--- config.mk ---
export PLATFORM = ihp-sg13g2
export DESIGN_NAME = illm_d1_row_serializer
export DESIGN_NICKNAME = d
export VERILOG_FILES = /design/src/rtl/illm_d1_row_serializer.sv
export SDC_FILE = /design/constraint.sdc
export NUM_CORES = 1
export LEC_CHECK = 0
export ABC_AREA = 1
export BUFFER_PORTS_ARGS = -buffer_cell sg13g2_buf_2
export CAP_MARGIN = 0
export CORE_MARGIN = 20
export CORE_UTILIZATION = 25
export DETAILED_ROUTE_END_ITERATION = 6
export PLACE_DENSITY = 0.38
export SYNTH_ARGS = -nofsm -noshare
export SYNTH_HDL_FRONTEND = slang
export SYNTH_SLANG_ARGS = --single-unit
--- constraint.sdc ---
create_clock -name clock -period 3.5 [get_ports clock]
set_clock_uncertainty 0.1 [all_clocks]
set_input_delay 0.7 -clock clock [delete_from_list [all_inputs] [get_ports clock]]
set_output_delay 0.7 -clock clock [all_outputs]
set_load 0.005 [all_outputs]
--- src/rtl/illm_d1_row_serializer.sv ---
// Double-banked row serializer: collects one 8-lane row of tokens and emits it
// as a single token stream in lane order, filling one bank while the other drains.
module illm_d1_row_serializer #(
  parameter int WIDTH = 9,
  parameter int LANES = 8
) (
  input  logic             clock,
  input  logic             reset,
  input  logic [WIDTH-1:0] b0_d,
  input  logic             b0_e,
  input  logic             b0_v,
  output logic             b0_b,
  input  logic [WIDTH-1:0] b1_d,
  input  logic             b1_e,
  input  logic             b1_v,
  output logic             b1_b,
  input  logic [WIDTH-1:0] b2_d,
  input  logic             b2_e,
  input  logic             b2_v,
  output logic             b2_b,
  input  logic [WIDTH-1:0] b3_d,
  input  logic             b3_e,
  input  logic             b3_v,
  output logic             b3_b,
  input  logic [WIDTH-1:0] b4_d,
  input  logic             b4_e,
  input  logic             b4_v,
  output logic             b4_b,
  input  logic [WIDTH-1:0] b5_d,
  input  logic             b5_e,
  input  logic             b5_v,
  output logic             b5_b,
  input  logic [WIDTH-1:0] b6_d,
  input  logic             b6_e,
  input  logic             b6_v,
  output logic             b6_b,
  input  logic [WIDTH-1:0] b7_d,
  input  logic             b7_e,
  input  logic             b7_v,
  output logic             b7_b,
  output logic [WIDTH-1:0] out_d,
  output logic             out_e,
  output logic             out_v,
  input  logic             out_b,
  output logic             err
);

  logic [WIDTH-1:0] in_d [LANES];
  logic [LANES-1:0] in_e;
  logic [LANES-1:0] in_v;
  logic [LANES-1:0] lane_b;

  // Each entry stores {e, d}; a bank is READY when ready_q is set, otherwise
  // the bank at fill_sel_q is FILLING and the other one is FREE.
  logic [WIDTH:0]   mem_q  [2][LANES];
  logic [LANES-1:0] flag_q [2];
  logic [1:0]       ready_q, ready_d;
  logic             fill_sel_q, fill_sel_d;
  logic             drain_sel_q, drain_sel_d;
  logic [2:0]       idx_q, idx_d;
  logic             err_q, err_d;

  logic             filling;
  logic [LANES-1:0] accept;
  logic [LANES-1:0] flags_all;
  logic [LANES-1:0] row_e;
  logic             fill_done;
  logic             mismatch;
  logic             drain_fire;
  logic             drain_done;

  assign in_d[0] = b0_d;
  assign in_d[1] = b1_d;
  assign in_d[2] = b2_d;
  assign in_d[3] = b3_d;
  assign in_d[4] = b4_d;
  assign in_d[5] = b5_d;
  assign in_d[6] = b6_d;
  assign in_d[7] = b7_d;
  assign in_e = {b7_e, b6_e, b5_e, b4_e, b3_e, b2_e, b1_e, b0_e};
  assign in_v = {b7_v, b6_v, b5_v, b4_v, b3_v, b2_v, b1_v, b0_v};
  assign {b7_b, b6_b, b5_b, b4_b, b3_b, b2_b, b1_b, b0_b} = lane_b;

  always_comb begin
    filling   = ~ready_q[fill_sel_q];
    lane_b    = flag_q[fill_sel_q] | {LANES{~filling | reset}};
    accept    = in_v & ~lane_b;
    flags_all = flag_q[fill_sel_q] | accept;
    fill_done = filling & (&flags_all);

    // e bits of the completing row: fresh value for lanes landing now, stored otherwise
    row_e = '0;
    for (int i = 0; i < LANES; i++) begin
      row_e[i] = accept[i] ? in_e[i] : mem_q[fill_sel_q][i][WIDTH];
    end
    mismatch = fill_done & ~((&row_e) | ~(|row_e));

    out_v      = ready_q[drain_sel_q];
    out_d      = out_v ? mem_q[drain_sel_q][idx_q][WIDTH-1:0] : '0;
    out_e      = out_v ? mem_q[drain_sel_q][idx_q][WIDTH] : 1'b0;
    drain_fire = out_v & ~out_b;
    drain_done = drain_fire & (idx_q == 3'd7);

    ready_d = ready_q;
    if (drain_done) ready_d[drain_sel_q] = 1'b0;
    if (fill_done)  ready_d[fill_sel_q]  = 1'b1;

    // Move filling to the other bank as soon as it is (or just became) free.
    fill_sel_d = fill_sel_q;
    if (ready_d[fill_sel_q] && !ready_d[~fill_sel_q]) fill_sel_d = ~fill_sel_q;

    drain_sel_d = drain_sel_q ^ drain_done;
    idx_d       = drain_fire ? idx_q + 3'd1 : idx_q;
    err_d       = err_q | mismatch;
  end

  assign err = err_q;

  always_ff @(posedge clock) begin
    if (reset) begin
      ready_q     <= '0;
      flag_q[0]   <= '0;
      flag_q[1]   <= '0;
      fill_sel_q  <= 1'b0;
      drain_sel_q <= 1'b0;
      idx_q       <= '0;
      err_q       <= 1'b0;
    end else begin
      ready_q     <= ready_d;
      fill_sel_q  <= fill_sel_d;
      drain_sel_q <= drain_sel_d;
      idx_q       <= idx_d;
      err_q       <= err_d;
      for (int i = 0; i < LANES; i++) begin
        if (accept[i]) begin
          mem_q[fill_sel_q][i]  <= {in_e[i], in_d[i]};
          flag_q[fill_sel_q][i] <= 1'b1;
        end
      end
      if (drain_done) flag_q[drain_sel_q] <= '0;
    end
  end

endmodule

Yosys cells after proc, flatten, opt, wreduce, memory -nomap -nowiden
Memory sizes are Yosys's and may differ from the RTL's. A register that Yosys moved wholly into a read port is not among the register bits.
Index checks and enable logic that the tools add are counted.

word-level totals
  bits in registers = 8
  bits in latches = 0
  RAM bits = 176
  bits in read-only memories = 0
  bits of input ports = 91
  output and inout bits = 20
  logic and storage cells = 112
  memories kept = 2

memories
  memory  words  bits a word  read ports  clocked after memory_dff  write ports  RTL line  source
  mem_q   2      80           2           2                         1            55        logic [WIDTH:0] mem_q [2][LANES];
  flag_q  2      8            1           1                         2            56        logic [LANES-1:0] flag_q [2];

cells by class
  add/subtract/negate cells = 1
  multiply operators = 0
  div/mod/pow operators = 0
  magnitude comparators = 6
  equality and inequality tests = 1
  shift operators = 0
  mux-type cells = 67
  bitwise logic cells = 21
  reduce and logical (&&, ||, !) cells = 9

operator list
  kind                 count
  $mux 1               56
  $bmux 10 s3          1
  $mux 8               3
  $reduce_or 8->1      3
  $mux 10              2
  $or 8x8->8           2
  $reduce_and 8->1     2
  $mux 9               1
  $and 8x8->8          1
  $not 8->8            1
  $lt 1x2->1 const B   3
  $not 1->1            5
  $and 1x1->1          4
  $ge 4x4->1 const B   1
  $mux 2               2
  $not 3->4            1
  $add 3x1->3 const B  1
  $eq 3x3->1 const B   1
  $logic_and 1x1->1    3
  $or 1x1->1           3
  $and 2x2->2          1
  $demux 1 s1          2
  $ge 1x1->1 const B   2
  $not 2->2            1
  3 further kinds      3

Logic depth before layout (Yosys ltp)
Gate-level depths: netlist (run 1).

  depth in word-level cells = 16
  depth in mapped cells = 15
  gate-level depth less buffers = 13

Worst setup path before layout (run 1)
No wires, ideal clock.

  path type = input port to output port
  from = in reset
  to = out b0_b
  data arrival time = 1100 ps
  data required time = 2700 ps
  slack = 1600 ps
  stages = 6
  buffers on the path = 2
  path through = buf_8 -> inv_1 -> nand3_1 -> buf_4 -> nor2b_1 -> inv_1

on the way
  longest elaborated chain between the ends = 2

RTL lines
  what         RTL line  source
  from (decl)  8         input logic reset,
  $or 1x1->1   86        lane_b = flag_q[fill_sel_q] | {LANES{~filling | reset}};
  $or 8x8->8   86
  to (decl)    12        output logic b0_b,

Every way passes these cells.

Worst setup path after layout (run 1)
  from = reg drain_sel_q
  to = out out_d[3]

on the way
  longest elaborated chain between the ends = 3

RTL lines
  what                                        RTL line  source
  from (decl)                                 59        logic drain_sel_q, drain_sel_d;
  from (signal assigned)                      131       drain_sel_q <= drain_sel_d;
  $mux 1 (implied by the code) (2 in series)  98        out_v = ready_q[drain_sel_q];
  $mux 9                                      99        out_d = out_v ? mem_q[drain_sel_q][idx_q][WIDTH-1:0] : '0;
  to (decl)                                   41        output logic [WIDTH-1:0] out_d,

Every way passes these cells. The select of a mux whose other input is x is not followed.

==> results.yml, run 1 <==
clocking:
  htree_levels: 5
  post-cts-setup-buffers: 0
  cts_hold_buffers: 0
  clk_pin_slew_ps: 30
  cts_root_buf: "buf_8"
  cts_buffers: 49
  cts_tree: "built"
  cts_resized: 0
  cts.sinks: 185
  clock_latency_ps: 380
  clockBufferDepth: 3
sta:
  rsz0062_at_grt: "no"
  setup_slack_ps: 503
  max_slew_margin: 0.787
  fmax_mhz: 334
  drv_fanout: 1
  setup_viol: 0
  layout_min_cycle_time_ps: 3000
  holdWs_ps: 185
  final_max_slew_viol_count: 0
  tightest_slew_ps: 534
  timing.final.crit_share: 0.856
  hold_viol: 0
  fin_setup_tns_ps: 0
floorplan:
  core-area_sq_mm: 0.0671
  dieArea_sq_mm: 0.0911
  num_tap_cells: 0
  ios: 111
  rows: 68
  start_util: 0.255
  die_x_microns: 302
  die_h_microns: 302
placement:
  place.gp.congestion: 0.487
  placed_cells_incl_taps: 1465
  dp_hpwl_microns: 34200
  place_area_sq_mm: 0.0195
  post-place-ws_ps: 860
  portBuffers: 110
hold_path:
  hp-class: "register to register"
global_route:
  grt_pass1_vias: 8581
  grt_first_pass_wirelength_microns: 61800
  track_usage: 0.0616
  overflow: 0
  antenna_found_initial: 0
  grt_start_max_net_pins: 17
routing:
  drt-total-wl_microns: 42000
  postRouteAntennaNets: 0
  first_pass_iters: 4
  wl_metal2_microns: 21600
  drc: 0
  routed-wl-metal4_microns: 213
  route.metal3.wl_microns: 20200
  via_count: 8014
  post_drt_wl_per_cell_microns: 27.6
  via_per_inst: 5.27
  first_iter_violations: 238
synth:
  syn_area_per_cell_sq_um: 14.8
  ys_warn_count: 1
  synthesis.area_sq_mm: 0.0171
  synth_seq_cells: 185
  synth_cell_types: 26
  yosysSeqAreaShare: 0.529
  syn_inst: 1156
setup_path:
  cp-end-kind: "output port"
  critPathKind: "register to output port"
  startpoint_type: "register"
  cp_data_required_time_ps: 2700
  cp.arrival_ps: 2200
  path_max_fanout: 8
outcome:
  violations: "max-fanout violations"
  status: "complete, but fails checks"
final_layout:
  post_route_cells_drive_above_1_share: 0.121
  utilization: 0.313
  layout.nets: 1607
  final_area_sq_mm: 0.0210
  synthToLayoutAreaGrowth_pct: 22.6
  multiInputGateArea_sq_mm: 0.00662
  diodes: 0
  fin_cells: 1521
  ff_latch_area_sq_mm: 0.00906
  fill_cells: 4649
job:
  maxCapViolations: 0
pwr:
  finalPower_mw: 5.76
  p_leak_nw: 2940
  ir_drop_uv: 3100
  power-per-cell-area_mw_per_mm2: 274
==> worst paths after layout <==
kind,from,endpoint,slack (ps),cells after the start
min,mem_q[0][45],mem_q[0][45],190,2
min reg2reg,mem_q[0][45],mem_q[0][45],190,2
max reg2reg,fill_sel_q,mem_q[0][33],1400,8
max,drain_sel_q,out_d[3],500,9
==> area by class of cell <==
type / count / share of cell area
Multi-Input combinational cell: 752 / 0.315
Tie cell: 185 / 0.0639
Timing Repair Buffer: 199 / 0.0783
Clock inverter: 7 / 0.00181
Inverter: 144 / 0.0377
Clock buffer: 49 / 0.0716
Sequential cell: 185 / 0.432
==> layer usage <==
metal	global-route usage	vias up	share of wire
Metal3	0.109	56	0.48
Metal2	0.140	3538	0.51
Metal5	0	-	0
Metal4	0	0	0.0051
Metal1	-	4420	-
==> Yosys cell counts <==
master	number	area (sq um)
and3_1	10	127
buf_2	12	109
nand3_1	48	435
nor3_2	5	81.6
nor2_1	9	65.3
and2_1	2	18.1
buf_8	3	70.8
inv_1	142	773
buf_1	53	385
buf_4	6	87.1
nor2_2	7	76.2
inv_4	1	10.9
nor3_1	2	18.1
tiehi	1	7.26
nand2_2	7	76.2
o21ai_1	225	2040
nand2b_2	2	29.0
dfrbpq_1	185	9060
nor2b_1	3	27.2
a21o_1	21	267
inv_2	1	7.26
nand4_1	20	218
nand2_1	231	1680
nand2b_1	96	871
a21oi_1	62	562
nor2b_2	2	25.4
==> power by group <==
part	total (mW)	internal (mW)	switching (mW)
combinational	0.457	0.194	0.262
sequential	3.24	3.16	0.0819
clock	2.06	1.36	0.693
==> cell usage in the layout (no fill, tap or decap) <==
master and instances:
a21o_1 21, tiehi 185, nor2_2 7, and2_1 2, nand2_2 7, buf_16 16, inv_1 149, inv_4 1
nor2b_1 3, and3_1 10, inv_2 1, nand4_1 20, a21oi_1 62, nand2b_2 2, nor2b_2 2, nand2b_1 96
buf_8 33, nor3_2 5, nor2_1 9, nand3_1 48, dfrbpq_1 185, o21ai_1 225, nand2_1 231, buf_1 89
nor3_1 2, buf_2 110
==> critical path, cell delays in order, from the launching register on <==
cell      delay, ps
dfrbpq_1        290
buf_1           230
buf_1           240
buf_1           210
buf_1           230
nand2b_1         90
nand3_1          60
nand4_1         220
and3_1          140
buf_2            80
==> flip-flops by register name, indices dropped and copies added (netlist names), named ones only <==
register / cells
idx_q: 3
mem_q: 160
ready_q: 2
err: 1
fill_sel_q: 1
flag_q: 16
drain_sel_q: 1
==> kinds of logic (layout without fill, tap and decap cells) <==
family	after synthesis	in the layout	share of synthesized area
buf+inv	218	399	0.0842
compound gates	308	308	0.168
other cells	1	185	0.000424
simple gates	444	444	0.219
flops	185	185	0.529
No activity file was read; power rests on OpenSTA's default activity.
==> run 2: changes to the inputs <==
--- a/config.mk
+++ b/config.mk
@@ -11,7 +11,7 @@
 export CORE_MARGIN = 20
 export CORE_UTILIZATION = 25
 export DETAILED_ROUTE_END_ITERATION = 6
-export PLACE_DENSITY = 0.38
+export PLACE_DENSITY = 0.49
 export SYNTH_ARGS = -nofsm -noshare
 export SYNTH_HDL_FRONTEND = slang
 export SYNTH_SLANG_ARGS = --single-unit
==> run 2 against run 1 <==
Against the previous run: the run still ends with max-fanout violations unresolved; combinational power up 0.9%; sequential share of layout area unchanged; core utilization unchanged; largest cell class unchanged.
==> results.yml, run 2 (same netlist as run 1, synthesis figures left out) <==
setup_path:
  path_max_fanout: 8
  reg2reg_depth: 8
  worstSetupStartpoint: "drain_sel_q"
  cp_data_required_time_ps: 2700
  critPathKind: "register to output port"
  critical_path.slowest_cell: "nand4_1"
  cp_common_cell: "buf_1"
  startpoint_type: "register"
  critical_path.max_stage_delay_ps: 220
  r2r_end: "mem_q[1][54]"
  rr_startpoint: "fill_sel_q"
  path_cells: "inv_2 -> buf_1 -> buf_1 -> buf_1 -> a21oi_1 -> o21ai_1 -> a21o_1 -> nand4_1 -> and3_1 -> buf_2"
  cp.arrival_ps: 2030
  cp-end-kind: "output port"
  ff2ff_setup_slack_ps: 1530
  cp-endpoint: "out_d[3]"
placement:
  place.gp.congestion: 0.490
  dp_hpwl_microns: 33800
  portBuffers: 110
global_route:
  grt_first_pass_wirelength_microns: 61300
  antenna_found_initial: 0
  grt_start_max_net_pins: 17
  grt-busiest-layer: "Metal2"
  gr-usage-metal3: 0.101
  overflow: 0
  use_metal4: 0.00113
  track_usage: 0.0606
  grt_pass1_vias: 8482
  groute.layer.metal2.usage: 0.144
job:
  maxCapViolations: 0
sta:
  fin_setup_tns_ps: 0
  tightest_slew_ps: 459
  final_max_slew_viol_count: 0
  layout_min_cycle_time_ps: 2830
  rsz0062_at_grt: "no"
  max_slew_margin: 0.817
  fmax_mhz: 354
  drv_fanout: 1
  timing.final.crit_share: 0.808
  hold_viol: 0
  setup_viol: 0
clocking:
  htree_levels: 5
  cts.sinks: 185
  cts_resized: 0
  cts_tree: "built"
  cts_root_buf: "buf_8"
  clock_latency_ps: 380
  clk_pin_slew_ps: 30
  clockBufferDepth: 3
  cts_buffers: 49
  post-cts-setup-buffers: 0
  cts_hold_buffers: 0
floorplan:
  ios: 111
  core-area_sq_mm: 0.0671
  rows: 68
  num_tap_cells: 0
  dieArea_sq_mm: 0.0911
  start_util: 0.255
  die_x_microns: 302
  die_h_microns: 302
final_layout:
  diodes: 0
  synthToLayoutAreaGrowth_pct: 22.6
  top_regs: "mem_q: 160 flops, flag_q: 16 flops, idx_q: 3 flops"
  largest_register_ffs: 160
  layout_common_cells: "nand2_1 (231), o21ai_1 (225), dfrbpq_1 (185), tiehi (185), inv_1 (149)"
  layout_commonest_cell: "nand2_1"
  fill_cells: 4600
  utilization: 0.313
  post_route_cells_drive_above_1_share: 0.121
  layout.nets: 1607
  multiInputGateArea_sq_mm: 0.00662
  max_flop_register: "mem_q"
  ff_latch_area_sq_mm: 0.00906
routing:
  post_drt_wl_per_cell_microns: 27.4
  drc: 0
  via_count: 8143
  via_per_inst: 5.35
  drt-total-wl_microns: 41700
  first_pass_iters: 4
  first_iter_violations: 378
  postRouteAntennaNets: 0
hold_path:
  hp-class: "register to register"
  min_path_cells: 2
  hold_path.startpoint: "mem_q[0][70]"
pwr:
  p_leak_nw: 2950
  ir_drop_uv: 4620
  power-per-cell-area_mw_per_mm2: 274
outcome:
  violations: "max-fanout violations"
  status: "complete, but fails checks"
==> run 2: cell counts in the layout (fill, tap and decap cells not counted) <==
No cell type changed its count.
==> run 2: where the power goes <==
part           switching [mW]  internal, mW
combinational           0.266         0.195
clock                   0.689          1.36
sequential             0.0781          3.16
total                    1.03          4.72
==> run 2: layout make-up <==
| type | instances | share of cell area |
|---|---|---|
| inverters | 144 | 0.0377 |
| clock inverters | 7 | 0.00181 |
| repair buffers | 199 | 0.0783 |
| tie cells | 185 | 0.0639 |
| multi-input cells | 752 | 0.315 |
| flip-flops and latches | 185 | 0.432 |
| clock buffers | 49 | 0.0716 |
==> run 2: metal layers <==
metal,wire (microns),vias up
Metal1,-,4417
Metal2,21600,3634
Metal3,19100,92
Metal4,954,0
Metal5,0,-
==> run 2: how the worst min path moves through the flow <==
| stage | end |
|---|---|
| floorplan | mem_q[0][0] |
| global placement | mem_q[1][71] |
| detailed placement | mem_q[0][43] |
| CTS | mem_q[1][3] |
| global route | mem_q[1][3] |
| finish | mem_q[0][70] |
==> run 2: critical path: cells and delay by family, from the launching register on <==
| kind | cells | cell delay [ps] |
|---|---|---|
| AND/OR/NAND/NOR | 2 | 360 |
| AO/OA/AOI/OAI | 3 | 310 |
| flip-flops | 1 | 210 |
| buffers and inverters | 5 | 760 |
==> run 2: per-stage QoR <==
step / cell area (sq um) / total power, mW / worst slack (ps) / hold slack (ps) / instances
after floorplan: 18500 / 3.55 / 1600 / 166 / 1340
after global placement: 19500 / 3.73 / 1020 / 176 / 1465
after detailed placement: 19500 / 3.73 / 1030 / 180 / 1465
after CTS: 21000 / 5.79 / 602 / 188 / 1521
after global routing: 21000 / 5.95 / 445 / 197 / 1521
final: 21000 / 5.75 / 674 / 185 / 1521
==> run 3: changes to the inputs <==
--- a/config.mk
+++ b/config.mk
@@ -11,7 +11,7 @@
 export CORE_MARGIN = 20
 export CORE_UTILIZATION = 25
 export DETAILED_ROUTE_END_ITERATION = 6
-export PLACE_DENSITY = 0.49
+export PLACE_DENSITY = 0.5
 export SYNTH_ARGS = -nofsm -noshare
 export SYNTH_HDL_FRONTEND = slang
 export SYNTH_SLANG_ARGS = --single-unit
==> constraint.sdc (replaced) <==
create_clock -name clock -period 2.3 [get_ports clock]
set_clock_uncertainty 0.1 [all_clocks]
set_input_delay 0.46 -clock clock [delete_from_list [all_inputs] [get_ports clock]]
set_output_delay 0.46 -clock clock [all_outputs]
set_load 0.005 [all_outputs]
==> run 3 against run 2 <==
Against the previous run: the flow still finishes with violations (max-fanout violations); via count rose by 0.22%; sequential cell count did not move; core utilization is 0.64 points higher; routed wire length is 2.1% lower; clock power rose by 52%; count of clock-buffer cells in the layout unchanged; design area up 2.1%; critical endpoint is now out_d[7].
==> results.yml, run 3 (same netlist as run 1, synthesis figures left out) <==
floorplan:
  dieArea_sq_mm: 0.0911
  die_h_microns: 302
  rows: 68
  start_util: 0.255
  die_x_microns: 302
  ios: 111
  core-area_sq_mm: 0.0671
  num_tap_cells: 0
setup_path:
  path_cells: "inv_4 -> buf_8 -> buf_4 -> o21ai_1 -> a21o_1 -> nand4_1 -> and3_1 -> buf_2"
  path_max_fanout: 8
  cp-end-kind: "output port"
  cp_data_required_time_ps: 1740
  critical_path.slowest_cell: "dfrbpq_2"
  cp.arrival_ps: 1630
  crit_buf_inv: 4
  critPathKind: "register to output port"
  critical_path.max_stage_delay_ps: 260
  startpoint_type: "register"
  path_delay_family: "simple AND/OR/NAND/NOR gates"
outcome:
  violations: "max-fanout violations"
  status: "complete, but fails checks"
placement:
  place_area_sq_mm: 0.0196
  dp_hpwl_microns: 33000
  portBuffers: 110
  place.gp.congestion: 0.492
global_route:
  grt_first_pass_wirelength_microns: 60200
  track_usage: 0.0591
  overflow: 0
  antenna_found_initial: 0
  grt_pass1_vias: 8733
  grt_start_max_net_pins: 17
sta:
  tightest_slew_ps: 301
  final_max_slew_viol_count: 0
  layout_min_cycle_time_ps: 2190
  timing.final.crit_share: 0.950
  setup_viol: 0
  fmax_mhz: 458
  max_slew_margin: 0.880
  hold_viol: 0
  drv_fanout: 1
  holdWs_ps: 181
  rsz0062_at_grt: "yes"
clocking:
  cts_root_buf: "buf_8"
  cts_tree: "built"
  htree_levels: 5
  cts_hold_buffers: 0
  cts_buffers: 49
  clk_pin_slew_ps: 30
  clock_latency_ps: 370
  cts.sinks: 185
  clockBufferDepth: 3
pwr:
  p_switching_mw: 1.56
  swShare: 0.178
  ir_drop_uv: 12900
  power-per-cell-area_mw_per_mm2: 408
  p_int_mw: 7.18
  p_clk_frac: 0.358
  power.share.sequential: 0.563
  p_leak_nw: 2930
  power_frac_comb: 0.078
final_layout:
  post_route_cells_drive_above_1_share: 0.146
  max_flop_register: "mem_q"
  layout.nets: 1631
  multiInputGateArea_sq_mm: 0.00662
  ff_latch_area_sq_mm: 0.00906
  final_area_sq_mm: 0.0214
  diodes: 0
  layout_commonest_cell: "nand2_1"
  fill_cells: 4590
  largest_register_ffs: 160
  top_regs: "mem_q: 160 flops, flag_q: 16 flops, idx_q: 3 flops"
  synthToLayoutAreaGrowth_pct: 25.1
  layout_common_cells: "nand2_1 (231), o21ai_1 (225), tiehi (185)"
routing:
  postRouteAntennaNets: 0
  via_per_inst: 5.28
  via_count: 8161
  post_drt_wl_per_cell_microns: 26.4
  first_iter_violations: 244
  drc: 0
  drt-total-wl_microns: 40800
  first_pass_iters: 4
hold_path:
  hp-class: "input port to register"
job:
  maxCapViolations: 0
[run 3: cell types whose count changed in the layout (fill, tap and decap cells not counted), moves of 7 or more]
cell | before | now
buf_2 | 110 | 127
buf_1 | 89 | 79
buf_4 | 0 | 7
buf_8 | 33 | 43
[run 3: final cells by class]
class                   instances  area share
flip-flops and latches        185       0.423
multi-input cells             752       0.309
repair buffers                223      0.0963
clock buffers                  49      0.0702
tie cells                     185      0.0627
inverters                     144      0.0373
clock inverters                 7     0.00178
[run 3: worst paths after layout]
check	start	endpoint	slack [ps]	cells past startpoint
hold / removal	b4_d[3]	mem_q[0][33]	180	3
setup / recovery	drain_sel_q	out_d[7]	110	8
hold reg to reg	mem_q[0][51]	mem_q[0][51]	180	2
setup reg to reg	fill_sel_q	mem_q[1][16]	400	10
[run 3: timing repair]
action,in CTS,in global routing
gates resized for setup,24,29
setup buffers,0,5
setup endpoints to repair,10,10
pin swaps,8,18
[run 3: power by group through the flow]
stage	Combinational [mW]	Clock, mW	Sequential (mW)
2_1_floorplan	0.475	0	4.92
3_3_place_gp	0.676	0	4.97
3_5_place_dp	0.685	0	4.97
4_1_cts	0.690	3.18	4.93
5_1_grt	0.787	3.33	4.95
6_report	0.685	3.13	4.93
[run 3: stage by stage]
step / std cells / total power, mW / setup TNS, ps / util / worst slack, ps
floorplan: 1340 / 5.40 / 0 / - / 763
global placement: 1484 / 5.64 / 0 / 0.293 / 227
detailed placement: 1484 / 5.65 / 0 / 0.293 / 201
CTS: 1540 / 8.80 / 0 / 0.317 / 1.85
global route: 1545 / 9.07 / -20.5 / 0.319 / -11.1
finish: 1545 / 8.75 / 0 / 0.319 / 115
[run 3: worst min-delay path, cell delays in order]
cell,delay (ps)
buf_2,60
inv_1,40
o21ai_1,60
[run 3: metal layers]
layer / vias up / wire (microns) / track usage
Metal5: - / 0 / 0
Metal4: 0 / 625 / 0
Metal3: 83 / 19600 / 0.105
Metal2: 3605 / 20500 / 0.134
Metal1: 4473 / - / -
